File: src/rtl/shared_reg_arbiter.sv
// rtl/shared_reg_arbiter.sv - round-robin arbiter and write sequencer for one shared register
module shared_reg_arbiter #(
    parameter int NREQ  = 4,
    parameter int WIDTH = 8
) (
    input  logic                  clk,
    input  logic                  reset,
    input  logic [NREQ-1:0]       req,
    input  logic [NREQ*WIDTH-1:0] wdata,
    output logic [NREQ-1:0]       gnt,
    output logic [WIDTH-1:0]      q,
    output logic                  q_valid,
    output logic                  busy,
    output logic [15:0]           wr_cnt
);

    localparam int PW = (NREQ > 1) ? $clog2(NREQ) : 1;

    typedef enum logic [1:0] {
        IDLE    = 2'd0,
        GRANT   = 2'd1,
        RELEASE = 2'd2
    } state_t;

    state_t            state_q;
    logic [PW-1:0]     ptr_q;
    logic [PW-1:0]     win_q;
    logic [PW-1:0]     win_d;
    logic              found_d;
    logic [NREQ-1:0]   gnt_q;
    logic [WIDTH-1:0]  q_q;
    logic              q_valid_q;
    logic [15:0]       wr_cnt_q;

    // Search starts just after the last successful writer, wrapping modulo NREQ.
    always_comb begin
        win_d   = ptr_q;
        found_d = 1'b0;
        for (int k = 1; k <= NREQ; k++) begin
            if (!found_d && req[(int'(ptr_q) + k) % NREQ]) begin
                win_d   = PW'((int'(ptr_q) + k) % NREQ);
                found_d = 1'b1;
            end
        end
    end

    always_ff @(posedge clk or negedge reset) begin
        if (!reset) begin
            state_q   <= IDLE;
            ptr_q     <= PW'(NREQ - 1);
            win_q     <= '0;
            gnt_q     <= '0;
            q_q       <= '0;
            q_valid_q <= 1'b0;
            wr_cnt_q  <= '0;
        end else begin
            case (state_q)
                IDLE: begin
                    q_valid_q <= 1'b0;
                    if (found_d) begin
                        win_q   <= win_d;
                        gnt_q   <= NREQ'(1) << win_d;
                        state_q <= GRANT;
                    end else begin
                        gnt_q   <= '0;
                    end
                end
                GRANT: begin
                    gnt_q   <= '0;
                    state_q <= RELEASE;
                    // A requester that dropped req during its grant aborts: nothing moves.
                    if (req[win_q]) begin
                        q_q       <= wdata[int'(win_q)*WIDTH +: WIDTH];
                        q_valid_q <= 1'b1;
                        wr_cnt_q  <= wr_cnt_q + 16'd1;
                        ptr_q     <= win_q;
                    end
                end
                RELEASE: begin
                    q_valid_q <= 1'b0;
                    state_q   <= IDLE;
                end
                default: begin
                    gnt_q     <= '0;
                    q_valid_q <= 1'b0;
                    state_q   <= IDLE;
                end
            endcase
        end
    end

    assign gnt     = gnt_q;
    assign q       = q_q;
    assign q_valid = q_valid_q;
    assign busy    = (state_q != IDLE);
    assign wr_cnt  = wr_cnt_q;

endmodule

File: config.mk
export PLATFORM = ihp-sg13g2
export DESIGN_NAME = shared_reg_arbiter
export DESIGN_NICKNAME = d
export VERILOG_FILES = /design/src/rtl/shared_reg_arbiter.sv
export SDC_FILE = /design/constraint.sdc
export NUM_CORES = 1
export LEC_CHECK = 0
export ABC_AREA = 1
export BUFFER_PORTS_ARGS = -buffer_cell sg13g2_buf_2
export CAP_MARGIN = 10
export CORE_AREA = 35 35 115 118
export CTS_CLUSTER_SIZE = 8
export DETAILED_ROUTE_END_ITERATION = 8
export DIE_AREA = 0 0 150 153
export PLACE_DENSITY = 0.84
export SLEW_MARGIN = 20
export SYNTH_ARGS = -nofsm -noshare
export SYNTH_HDL_FRONTEND = slang
export SYNTH_SLANG_ARGS = --single-unit
File: constraint.sdc
create_clock -name clk -period 4.03 [get_ports clk]
set_input_delay 0.806 -clock clk [delete_from_list [all_inputs] [get_ports clk]]
set_output_delay 0.806 -clock clk [all_outputs]
set_load 0.01 [all_outputs]
==> results of run 1 <==
registers in the layout, summed over array words and instances (netlist names):
register / count
q: 8
win_q: 2
state_q: 2
q_valid: 1
gnt: 4
ptr_q: 2
wr_cnt: 16
cell families (layout without fill, tap and decap cells):
| kind of cell | after synthesis | after routing | synth area share |
|---|---|---|---|
| AOI/OAI and AO/OA | 61 | 61 | 0.166 |
| xor gates and xnor gates | 11 | 11 | 0.0475 |
| buffers and inverters | 40 | 128 | 0.0735 |
| DFF | 35 | 35 | 0.511 |
| muxes | 3 | 3 | 0.0162 |
| and+or+nand+nor | 75 | 75 | 0.186 |
final cells by class:
type	count	share of cell area
multi-input cells	150	0.335
flip-flops and latches	35	0.412
inverters	32	0.0431
repair buffers	82	0.172
clock inverters	5	0.00653
clock buffers	9	0.0314
metrics by stage:
stage	setup slack, ns	cell area (um2)	utilization
after floorplan	2.14	3360	-
after global placement	2.00	4010	0.634
after detailed placement	1.88	4010	0.634
after CTS	2.12	4170	0.659
after global routing	1.96	4170	0.659
final	2.12	4170	0.659
Yosys cell counts (6+ instances only):
library cell and number:
sg13g2_buf_1 6, sg13g2_nor2b_1 6, sg13g2_nand3_1 6, sg13g2_xnor2_1 9, sg13g2_nand2_1 25, sg13g2_inv_1 31, sg13g2_nand2b_1 7, sg13g2_nor2_1 18
sg13g2_o21ai_1 34, sg13g2_a21oi_1 25, sg13g2_dfrbpq_1 35
critical path: cells and delay by family:
family / cells / cell delay (ns)
buf+inv: 1 / 0.06
simple gates: 10 / 1.13
cells in the final DEF (no fill, tap or decap):
cell type / instances
sg13g2_a21o_1: 1
sg13g2_a21oi_1: 25
sg13g2_a22oi_1: 1
sg13g2_and2_1: 2
sg13g2_buf_1: 15
sg13g2_buf_2: 67
sg13g2_buf_4: 9
sg13g2_dfrbpq_1: 35
sg13g2_inv_1: 36
sg13g2_inv_4: 1
sg13g2_mux2_1: 3
sg13g2_nand2_1: 25
sg13g2_nand2_2: 1
sg13g2_nand2b_1: 7
sg13g2_nand3_1: 6
sg13g2_nand4_1: 2
sg13g2_nor2_1: 18
sg13g2_nor2_2: 3
sg13g2_nor2b_1: 6
sg13g2_nor2b_2: 1
sg13g2_nor3_1: 3
sg13g2_nor3_2: 1
sg13g2_o21ai_1: 34
sg13g2_xnor2_1: 9
sg13g2_xor2_1: 2
final timing paths:
kind | depth (start not counted) | start | slack, ns | to
max | 11 | req[1] | 2.12 | wr_cnt[14]$_DFFE_PN0P_
min reg2reg | 2 | gnt[0]$_DFFE_PN0N_ | 0.30 | gnt[0]$_DFFE_PN0N_
min in group asynchronous | 1 | reset | 0.82 | wr_cnt[1]$_DFFE_PN0P_
max in group asynchronous | 3 | reset | 2.74 | state_q[1]$_DFFE_PN0P_
min | 2 | gnt[0]$_DFFE_PN0N_ | 0.30 | gnt[0]$_DFFE_PN0N_
max reg2reg | 13 | win_q[0]$_DFFE_PN0P_ | 2.34 | wr_cnt[14]$_DFFE_PN0P_
power by group through the flow:
stage                     registers, mW  clock network (mW)  logic [mW]
after floorplan                   0.676                   0       0.304
after global placement            0.671                   0       0.461
after detailed placement          0.675                   0       0.474
after CTS                         0.670               0.168       0.478
after global routing              0.677               0.179       0.534
final                             0.669               0.164       0.470
metal layers:
metal / vias up / global-route usage / part of all wire
Metal5: - / 0 / 0
Metal2: 701 / 0.104 / 0.51
Metal4: 0 / 0 / 0.0044
Metal1: 927 / - / -
Metal3: 9 / 0.0868 / 0.48
==> flow_summary.yaml, run 1 <==
synthesis:
  synth.cell_area_um2: 3360
  synth_nets: 263
  synthDistinctLibCells: 25
  synth.area.top_cells: "sg13g2_dfrbpq_1 51%, sg13g2_o21ai_1 9.2%, sg13g2_a21oi_1 6.8%"
  ys.flop_type: "sg13g2_dfrbpq_1"
  synthesis.instances: 225
  synth_top_cell_by_area: "sg13g2_dfrbpq_1"
  netlist.area_leader.share: 0.511
  synthesis.yosys.warnings: 1
  seq_area_frac_synth: 0.511
  post_synth.cell_area_avg_um2: 14.9
  synth-seq-cells: 35
floorplanning:
  pin_count: 68
  die_height_um: 153
  core-area_um2: 6330
  placement_rows: 21
  n_tap_cell: 0
  initial_core_util: 0.531
  design.die.area_um2: 23000
  floorplan.die.width_um: 150
timing:
  worst_hold_slack_after_final_layout_ns: 0.298
  final.min_clock_period_ns: 1.91
  finalSetupViolations: 0
  slew_headroom: 0.906
  final_min_period_over_clock_period: 0.475
  fmax_ghz: 0.523
  actual_slew_at_the_worst_max_slew_pin_ns: 0.235
  fanout_violations: 0
  finalMaxSlewViolations: 0
  rsz_0062_raised_after_global_routing: "no"
  final.setup.tns_ns: 0
  final-hold-violation-count: 0
  skew_ns: 0.00370
pwr:
  share_comb_of_total_power: 0.361
  power_share_of_the_clock_group: 0.126
  total_leakage_power_nw: 156
  design_power_total_mw: 1.30
  power_switching_share: 0.311
  worst_case_vdd_ir_drop_mv: 1.49
  cell_pwr_density_nw_per_um2: 313
  share_seq_of_total_power: 0.513
  total_switching_power_mw: 0.405
  power.internal_mw: 0.898
status:
  run_status: "complete, no violations"
global_routing:
  antenna_found_initial: 0
  grt_max_degree: 9
  first_global_vias: 1737
  grt_first_pass_wirelength_mm: 11.7
  global_route_usage_over_all_layers: 0.0474
  grt_overflow: 0
place:
  placed_cells: 299
  globalplace.congestion: 0.570
  place.detailed.hpwl_mm: 6.77
  count_of_input_and_output_buffers: 67
detailed_routing:
  detail_route.vias_per_cell: 5.23
  route.layer.metal2.wl_mm: 4.07
  via_count: 1637
  route.detailed.drc: 0
  metal4WireLength_um: 35
  route.metal3.wl_mm: 3.83
  wl_per_cell_um: 25.4
  wl_mm: 7.94
  initialDrtViolationCount: 72
  count_of_antenna_violating_nets_left_after_detailed_routing: 0
  first_pass_iters: 4
worst_setup_path:
  endpoint_kind: "register"
  timing.critical_path.from_type: "input port"
  critPathMaxFanout: 5
  crit_path_top_delay_cell: "sg13g2_nand3_1"
  data_required_critical_path_ns: 4.13
  timing.setup.critical_path_class: "input port to register"
  worst_path_most_repeated_cell: "sg13g2_nand2_1"
  slowest_delay_ns: 0.23
  critical_path.cell_chain: "buf_2, nand2_1, nand3_1, nor2b_2, nand4_1, nor3_2, nand3_1, nor2_2, nand2_1, nand2_1, nand2_1"
  arrival_ns: 2.02
finish:
  share_of_post_route_cells_with_drive_strength_above_1: 0.265
  fillers: 329
  layout.nets: 348
  layout.cells.non_filler: 313
  syn2layout_area_growth_pct: 24.0
  seqCellArea_um2: 1710
  multiInputGateArea_um2: 1400
  antennaDiodeCount: 0
cts:
  cts-buffers-inserted: 9
  holdBufCountCts: 0
  cts_tree: "built"
  clock_slew_seen_by_the_registers_of_the_worst_setup_and_hold_paths_ns: 0.04
  cts.sinks: 35
  clock_insertion_delay_at_the_later_pin_of_the_skew_report_ns: 0.22
  cts_resized: 0
  clockBufferDepth: 2
  cts_root_buffer: "sg13g2_buf_4"
  htreeDepth: 3
  cts_setup_buffers: 0
hold_path:
  timing.hold.worst.class: "register to register"
run:
  max_cap_violations: 0
Power figures use the tool's default switching activity.
==> run 2, diff against run 1 <==
--- a/config.mk
+++ b/config.mk
@@ -8,11 +8,11 @@
 export ABC_AREA = 1
 export BUFFER_PORTS_ARGS = -buffer_cell sg13g2_buf_2
 export CAP_MARGIN = 10
-export CORE_AREA = 35 35 115 118
+export CORE_AREA = 35 35 118 121
 export CTS_CLUSTER_SIZE = 8
 export DETAILED_ROUTE_END_ITERATION = 8
-export DIE_AREA = 0 0 150 153
-export PLACE_DENSITY = 0.84
+export DIE_AREA = 0 0 153 156
+export PLACE_DENSITY = 0.79
 export SLEW_MARGIN = 20
 export SYNTH_ARGS = -nofsm -noshare
 export SYNTH_HDL_FRONTEND = slang
==> constraint.sdc (replaced) <==
create_clock -name clk -period 1.9 [get_ports clk]
set_input_delay 0.38 -clock clk [delete_from_list [all_inputs] [get_ports clk]]
set_output_delay 0.38 -clock clk [all_outputs]
set_load 0.01 [all_outputs]
==> run 2 against run 1 <==
Design area up 0.17%. Register-to-register slack worse by 2.0 ns. Critical path depth fell by 1. Routed wire length shrank 0.92%. Die area up 4.0%. Final cell count increased by 0.32%. Setup slack got worse by 1.8 ns. Utilization shrank 5.1 points. Sequential share of layout area is 0.072 points lower. Critical endpoint is now wr_cnt[15]$_DFFE_PN0P_.
==> flow_summary.yaml, run 2 (synthesized netlist as in run 1, its figures left out) <==
place:
  place.detailed.hpwl_mm: 6.72
  globalplace.congestion: 0.559
  place_worst_setup_slack_ns: 0.224
  count_of_input_and_output_buffers: 67
floorplanning:
  design.die.area_um2: 23900
  floorplan.die.width_um: 153
  core-area_um2: 6870
  n_tap_cell: 0
  pin_count: 68
  die_height_um: 156
  placement_rows: 22
  initial_core_util: 0.489
global_routing:
  grt_overflow: 0
  grt_first_pass_wirelength_mm: 11.3
  grt_max_degree: 9
  first_global_vias: 1684
  global_route_usage_over_all_layers: 0.0437
  antenna_found_initial: 0
timing:
  final_min_period_over_clock_period: 0.839
  final-hold-violation-count: 0
  slew_headroom: 0.906
  rsz_0062_raised_after_global_routing: "no"
  finalMaxSlewViolations: 0
  actual_slew_at_the_worst_max_slew_pin_ns: 0.237
  skew_ns: 0.00584
  finalSetupViolations: 0
  fanout_violations: 0
  final.min_clock_period_ns: 1.59
  final.setup.tns_ns: 0
  finalWorstSetupSlack_ns: 0.307
  fmax_ghz: 0.628
worst_setup_path:
  timing.critical_path.from_type: "register"
  critPathMaxFanout: 5
  arrival_ns: 1.69
  critical_path.cell_chain: "nand2_1, nor2_1, nand2_1, nor2_2, nand4_1, nor3_2, nand3_1, nor3_1, nor2b_1, nor2_1"
  ff2ff_setup_slack_ns: 0.31
  critical_path.endpoint: "wr_cnt[15]$_DFFE_PN0P_"
  critical_path.startpoint: "wr_cnt[2]$_DFFE_PN0P_"
  slowest_delay_ns: 0.25
  worst_path_dominant_cell_family: "simple AND/OR/NAND/NOR gates"
  crit_path_top_delay_cell: "sg13g2_nand4_1"
  path_buf_inv: 0
  critical_path.reg2reg.startpoint: "wr_cnt[2]$_DFFE_PN0P_"
  timing.setup.critical_path_class: "register to register"
  worst-path-stages: 10
  timing.rr.end: "wr_cnt[15]$_DFFE_PN0P_"
  timing.reg2reg.worst_path_depth: 10
  data_required_critical_path_ns: 2.00
  endpoint_kind: "register"
finish:
  syn2layout_area_growth_pct: 24.3
  most_common_library_cell_in_the_layout_ignoring_fill_and_taps: "sg13g2_buf_2"
  layout.nets: 349
  flip_flop_count_of_the_largest_register_after_layout: 16
  layout_common_cells: "67 x sg13g2_buf_2, 36 x sg13g2_inv_1, 35 x sg13g2_dfrbpq_1"
  antennaDiodeCount: 0
  share_of_post_route_cells_with_drive_strength_above_1: 0.264
detailed_routing:
  wl_mm: 7.87
  metal4WireLength_um: 73
  detail_route.vias_per_cell: 5.32
  route.detailed.drc: 0
  initialDrtViolationCount: 52
  first_pass_iters: 5
  via_count: 1671
  count_of_antenna_violating_nets_left_after_detailed_routing: 0
  wl_per_cell_um: 25.1
  route.layer.metal2.wl_mm: 4.00
  route.metal3.wl_mm: 3.79
pwr:
  cell_pwr_density_nw_per_um2: 662
  power_switching_share: 0.309
  worst_case_vdd_ir_drop_mv: 8.43
  share_seq_of_total_power: 0.516
  total_switching_power_mw: 0.854
  total_leakage_power_nw: 187
  power_share_of_the_clock_group: 0.127
  share_comb_of_total_power: 0.357
  power.internal_mw: 1.91
cts:
  htreeDepth: 3
  holdBufCountCts: 0
  clockBufferDepth: 2
  cts_tree: "built"
  clock_slew_seen_by_the_registers_of_the_worst_setup_and_hold_paths_ns: 0.04
  cts_root_buffer: "sg13g2_buf_4"
  cts_setup_buffers: 0
  cts-buffers-inserted: 9
  cts_resized: 0
  cts.sinks: 35
  clock_insertion_delay_at_the_later_pin_of_the_skew_report_ns: 0.22
hold_path:
  timing.hold.worst.class: "register to register"
status:
  run_status: "complete, no violations"
run:
  max_cap_violations: 0
[run 2: area by class of cell]
class / count / area, um2
clock buffer: 9 / 131
clock inverter: 5 / 27.2
fill: 381 / 2690
inverter: 32 / 180
multi-input combinational: 150 / 1400
sequential: 35 / 1710
timing repair buffer: 83 / 724
[run 2: power by group through the flow]
stage | Sequential, mW | Clock (mW) | Combinational, mW
final | 1.42 | 0.350 | 0.986
after global routing | 1.44 | 0.392 | 1.13
after CTS | 1.43 | 0.360 | 1.01
after detailed placement | 1.44 | 0 | 1.01
after global placement | 1.43 | 0 | 0.977
after floorplan | 1.43 | 0 | 0.645
[run 2: layer usage]
layer | vias up | GRT usage | share of wire
Metal1 | 930 | - | -
Metal2 | 710 | 0.101 | 0.51
Metal3 | 27 | 0.0767 | 0.48
Metal4 | 4 | 0 | 0.0093
Metal5 | - | 0 | 0.00038
[run 2: how the worst min path moves through the flow]
stage	start	to	slack, ns	cells after the start
floorplan	state_q[1]$_DFFE_PN0P_	state_q[1]$_DFFE_PN0P_	0.27	1
global placement	wr_cnt[4]$_DFFE_PN0P_	wr_cnt[4]$_DFFE_PN0P_	0.28	1
detailed placement	gnt[1]$_DFFE_PN0N_	gnt[1]$_DFFE_PN0N_	0.29	2
CTS	gnt[3]$_DFFE_PN0N_	gnt[3]$_DFFE_PN0N_	0.31	2
global route	state_q[1]$_DFFE_PN0P_	state_q[1]$_DFFE_PN0P_	0.32	1
finish	gnt[3]$_DFFE_PN0N_	gnt[3]$_DFFE_PN0N_	0.30	2
[run 2: through the flow]
step	total power, mW	hold WS (ns)	util	instance area (um2)	std cells
6_report	2.76	0.299	0.608	4170	314
4_1_cts	2.79	0.305	0.608	4170	314
3_5_place_dp	2.44	0.290	0.585	4020	300
3_3_place_gp	2.41	0.283	0.585	4020	300
2_1_floorplan	2.08	0.267	-	3360	225
5_1_grt	2.96	0.316	0.608	4170	314
[run 2: worst min-delay path, cell delays in order (launching register included)]
cell and delay, ns:
sg13g2_dfrbpq_1 0.18, sg13g2_inv_1 0.04, sg13g2_o21ai_1 0.05
==> run 3, diff against run 2 <==
--- a/config.mk
+++ b/config.mk
@@ -5,13 +5,13 @@
 export SDC_FILE = /design/constraint.sdc
 export NUM_CORES = 1
 export LEC_CHECK = 0
-export ABC_AREA = 1
+export ABC_AREA = 0
 export BUFFER_PORTS_ARGS = -buffer_cell sg13g2_buf_2
 export CAP_MARGIN = 10
-export CORE_AREA = 35 35 118 121
+export CORE_AREA = 35 35 117 120
 export CTS_CLUSTER_SIZE = 8
 export DETAILED_ROUTE_END_ITERATION = 8
-export DIE_AREA = 0 0 153 156
+export DIE_AREA = 0 0 152 155
 export PLACE_DENSITY = 0.79
 export SLEW_MARGIN = 20
 export SYNTH_ARGS = -nofsm -noshare
==> constraint.sdc (replaced) <==
create_clock -name clk -period 1.5 [get_ports clk]
set_input_delay 0.3 -clock clk [delete_from_list [all_inputs] [get_ports clk]]
set_output_delay 0.3 -clock clk [all_outputs]
set_load 0.01 [all_outputs]
==> run 3 against run 2 <==
Clock power up 26%. Highest routed layer is now Metal4. Fmax grew 23%. Non-clock buffer count shrank 1. First-iteration DRC count rose by 46%. Global-route usage is 0.25 points lower. Clock-buffer cell count unchanged. Routed wire length down 6.4%. Largest power group unchanged.
==> flow_summary.yaml, run 3 <==
worst_setup_path:
  arrival_ns: 1.39
  endpoint_kind: "register"
  timing.setup.critical_path_class: "register to register"
  timing.critical_path.from_type: "register"
  critPathMaxFanout: 8
  data_required_critical_path_ns: 1.59
synthesis:
  synth_nets: 189
  synthesis.instances: 151
  netlist.area_leader.share: 0.523
  synthDistinctLibCells: 30
  netlist_top_cells_count: "35 x sg13g2_dfrbpq_1, 13 x sg13g2_nand2_1, 11 x sg13g2_o21ai_1, 11 x sg13g2_xnor2_1, 10 x sg13g2_mux2_1"
  ys.flop_type: "sg13g2_dfrbpq_1"
  seq_area_frac_synth: 0.523
  synth-seq-cells: 35
  synthesis.yosys.warnings: 1
  synth_most_common_cell: "sg13g2_dfrbpq_1"
  synth.cell_area_um2: 3280
  synth_top_cell_by_area: "sg13g2_dfrbpq_1"
  synth.area.top_cells: "sg13g2_dfrbpq_1 52%, sg13g2_mux4_1 10%, sg13g2_mux2_1 5.5%"
  post_synth.cell_area_avg_um2: 21.7
finish:
  fillers: 341
  layout.nets: 276
  layout_common_cells: "67 x sg13g2_buf_2, 35 x sg13g2_dfrbpq_1, 15 x sg13g2_buf_1"
  finished_core_util: 0.627
  flip_flop_count_of_the_largest_register_after_layout: 16
  antennaDiodeCount: 0
  most_common_library_cell_in_the_layout_ignoring_fill_and_taps: "sg13g2_buf_2"
  share_of_post_route_cells_with_drive_strength_above_1: 0.336
  syn2layout_area_growth_pct: 23.9
floorplanning:
  core-area_um2: 6480
  design.die.area_um2: 23600
  n_tap_cell: 0
  placement_rows: 21
  die_height_um: 155
  pin_count: 68
  floorplan.die.width_um: 152
  initial_core_util: 0.506
hold_path:
  timing.hold.worst.class: "register to register"
timing:
  final-hold-violation-count: 0
  finalWorstSetupSlack_ns: 0.203
  slew_headroom: 0.849
  finalMaxSlewViolations: 0
  finalSetupViolations: 0
  fanout_violations: 0
  fmax_ghz: 0.771
  final.min_clock_period_ns: 1.30
  rsz_0062_raised_after_global_routing: "no"
  final_min_period_over_clock_period: 0.864
  actual_slew_at_the_worst_max_slew_pin_ns: 0.378
  skew_ns: 0.00281
  final.setup.tns_ns: 0
detailed_routing:
  route.detailed.drc: 0
  detail_route.vias_per_cell: 5.66
  wl_mm: 7.37
  route.metal3.wl_mm: 3.60
  via_count: 1363
  initialDrtViolationCount: 76
  route.layer.metal2.wl_mm: 3.76
  metal4WireLength_um: 10
  first_pass_iters: 4
  count_of_antenna_violating_nets_left_after_detailed_routing: 0
  wl_per_cell_um: 30.6
status:
  run_status: "complete, no violations"
cts:
  clockBufferDepth: 2
  cts_resized: 0
  cts_root_buffer: "sg13g2_buf_4"
  cts.sinks: 35
  clock_slew_seen_by_the_registers_of_the_worst_setup_and_hold_paths_ns: 0.04
  cts-buffers-inserted: 9
  htreeDepth: 3
  cts_setup_buffers: 0
  clock_insertion_delay_at_the_later_pin_of_the_skew_report_ns: 0.22
  cts_tree: "built"
  holdBufCountCts: 0
global_routing:
  grt_overflow: 0
  global_route_usage_over_all_layers: 0.0412
  grt_max_degree: 9
  grt_first_pass_wirelength_mm: 10.4
  antenna_found_initial: 0
  first_global_vias: 1433
place:
  count_of_input_and_output_buffers: 67
  place_worst_setup_slack_ns: 0.0805
  place.detailed.hpwl_mm: 6.26
  globalplace.congestion: 0.579
run:
  max_cap_violations: 0
pwr:
  cell_pwr_density_nw_per_um2: 829
  total_leakage_power_nw: 173
  worst_case_vdd_ir_drop_mv: 11.7
==> run 3: report_power, final <==
part	internal (mW)	total (mW)	switching, mW
registers	1.68	1.85	0.175
clock network	0.229	0.442	0.212
logic	0.613	1.07	0.456
==> run 3: stage by stage <==
stage	std cells	hold slack, ns	power, mW	cell area (um2)
5_1_grt	241	0.289	3.53	4060
3_3_place_gp	227	0.268	2.93	3900
3_5_place_dp	227	0.269	2.96	3900
2_1_floorplan	151	0.281	2.60	3280
6_report	241	0.274	3.36	4060
4_1_cts	241	0.280	3.40	4060
==> run 3: worst max-delay path, stage by stage (launching register included) <==
cell and delay [ns]:
sg13g2_dfrbpq_1 0.30, sg13g2_mux4_1 0.20, sg13g2_nand4_1 0.15, sg13g2_buf_1 0.20, sg13g2_nor4_2 0.18, sg13g2_xor2_1 0.14
==> run 3: path summary, 6_finish.rpt <==
| path | depth (start not counted) | slack, ns | endpoint | from |
|---|---|---|---|---|
| setup / recovery | 5 | 0.20 | wr_cnt[11]$_DFFE_PN0P_ | win_q[1]$_DFFE_PN0P_ |
| hold / removal | 1 | 0.27 | wr_cnt[15]$_DFFE_PN0P_ | wr_cnt[15]$_DFFE_PN0P_ |
| setup reg to reg | 5 | 0.20 | wr_cnt[11]$_DFFE_PN0P_ | win_q[1]$_DFFE_PN0P_ |
| hold reg to reg | 1 | 0.27 | wr_cnt[15]$_DFFE_PN0P_ | wr_cnt[15]$_DFFE_PN0P_ |
| max in group asynchronous | 2 | 0.92 | wr_cnt[11]$_DFFE_PN0P_ | reset |
| min in group asynchronous | 1 | 0.30 | state_q[0]$_DFFE_PN0P_ | reset |
==> run 3: cells by family (layout without fill, tap and decap cells) <==
| family | after synthesis | in the layout | share of synthesized area |
|---|---|---|---|
| compound gates | 16 | 16 | 0.0448 |
| xor+xnor | 16 | 16 | 0.0709 |
| buf+inv | 14 | 104 | 0.0415 |
| flops | 35 | 35 | 0.523 |
| mux | 19 | 19 | 0.160 |
| simple gates | 51 | 51 | 0.159 |
==> run 3: area by class of cell <==
| cell class | count | area [um2] | share of cell area |
|---|---|---|---|
| clock buffers | 9 | 131 | 0.0322 |
| clock inverters | 5 | 27.2 | 0.00671 |
| inverters | 8 | 43.5 | 0.0107 |
| multi-input cells | 102 | 1430 | 0.351 |
| flip-flops and latches | 35 | 1710 | 0.422 |
| repair buffers | 82 | 717 | 0.177 |
==> run 3: per-layer routing <==
layer / GRT usage / up-vias / part of all wire
Metal3: 0.0734 / 6 / 0.49
Metal1: - / 760 / -
Metal4: 0 / 0 / 0.0014
Metal5: 0 / - / 0
Metal2: 0.0935 / 597 / 0.51
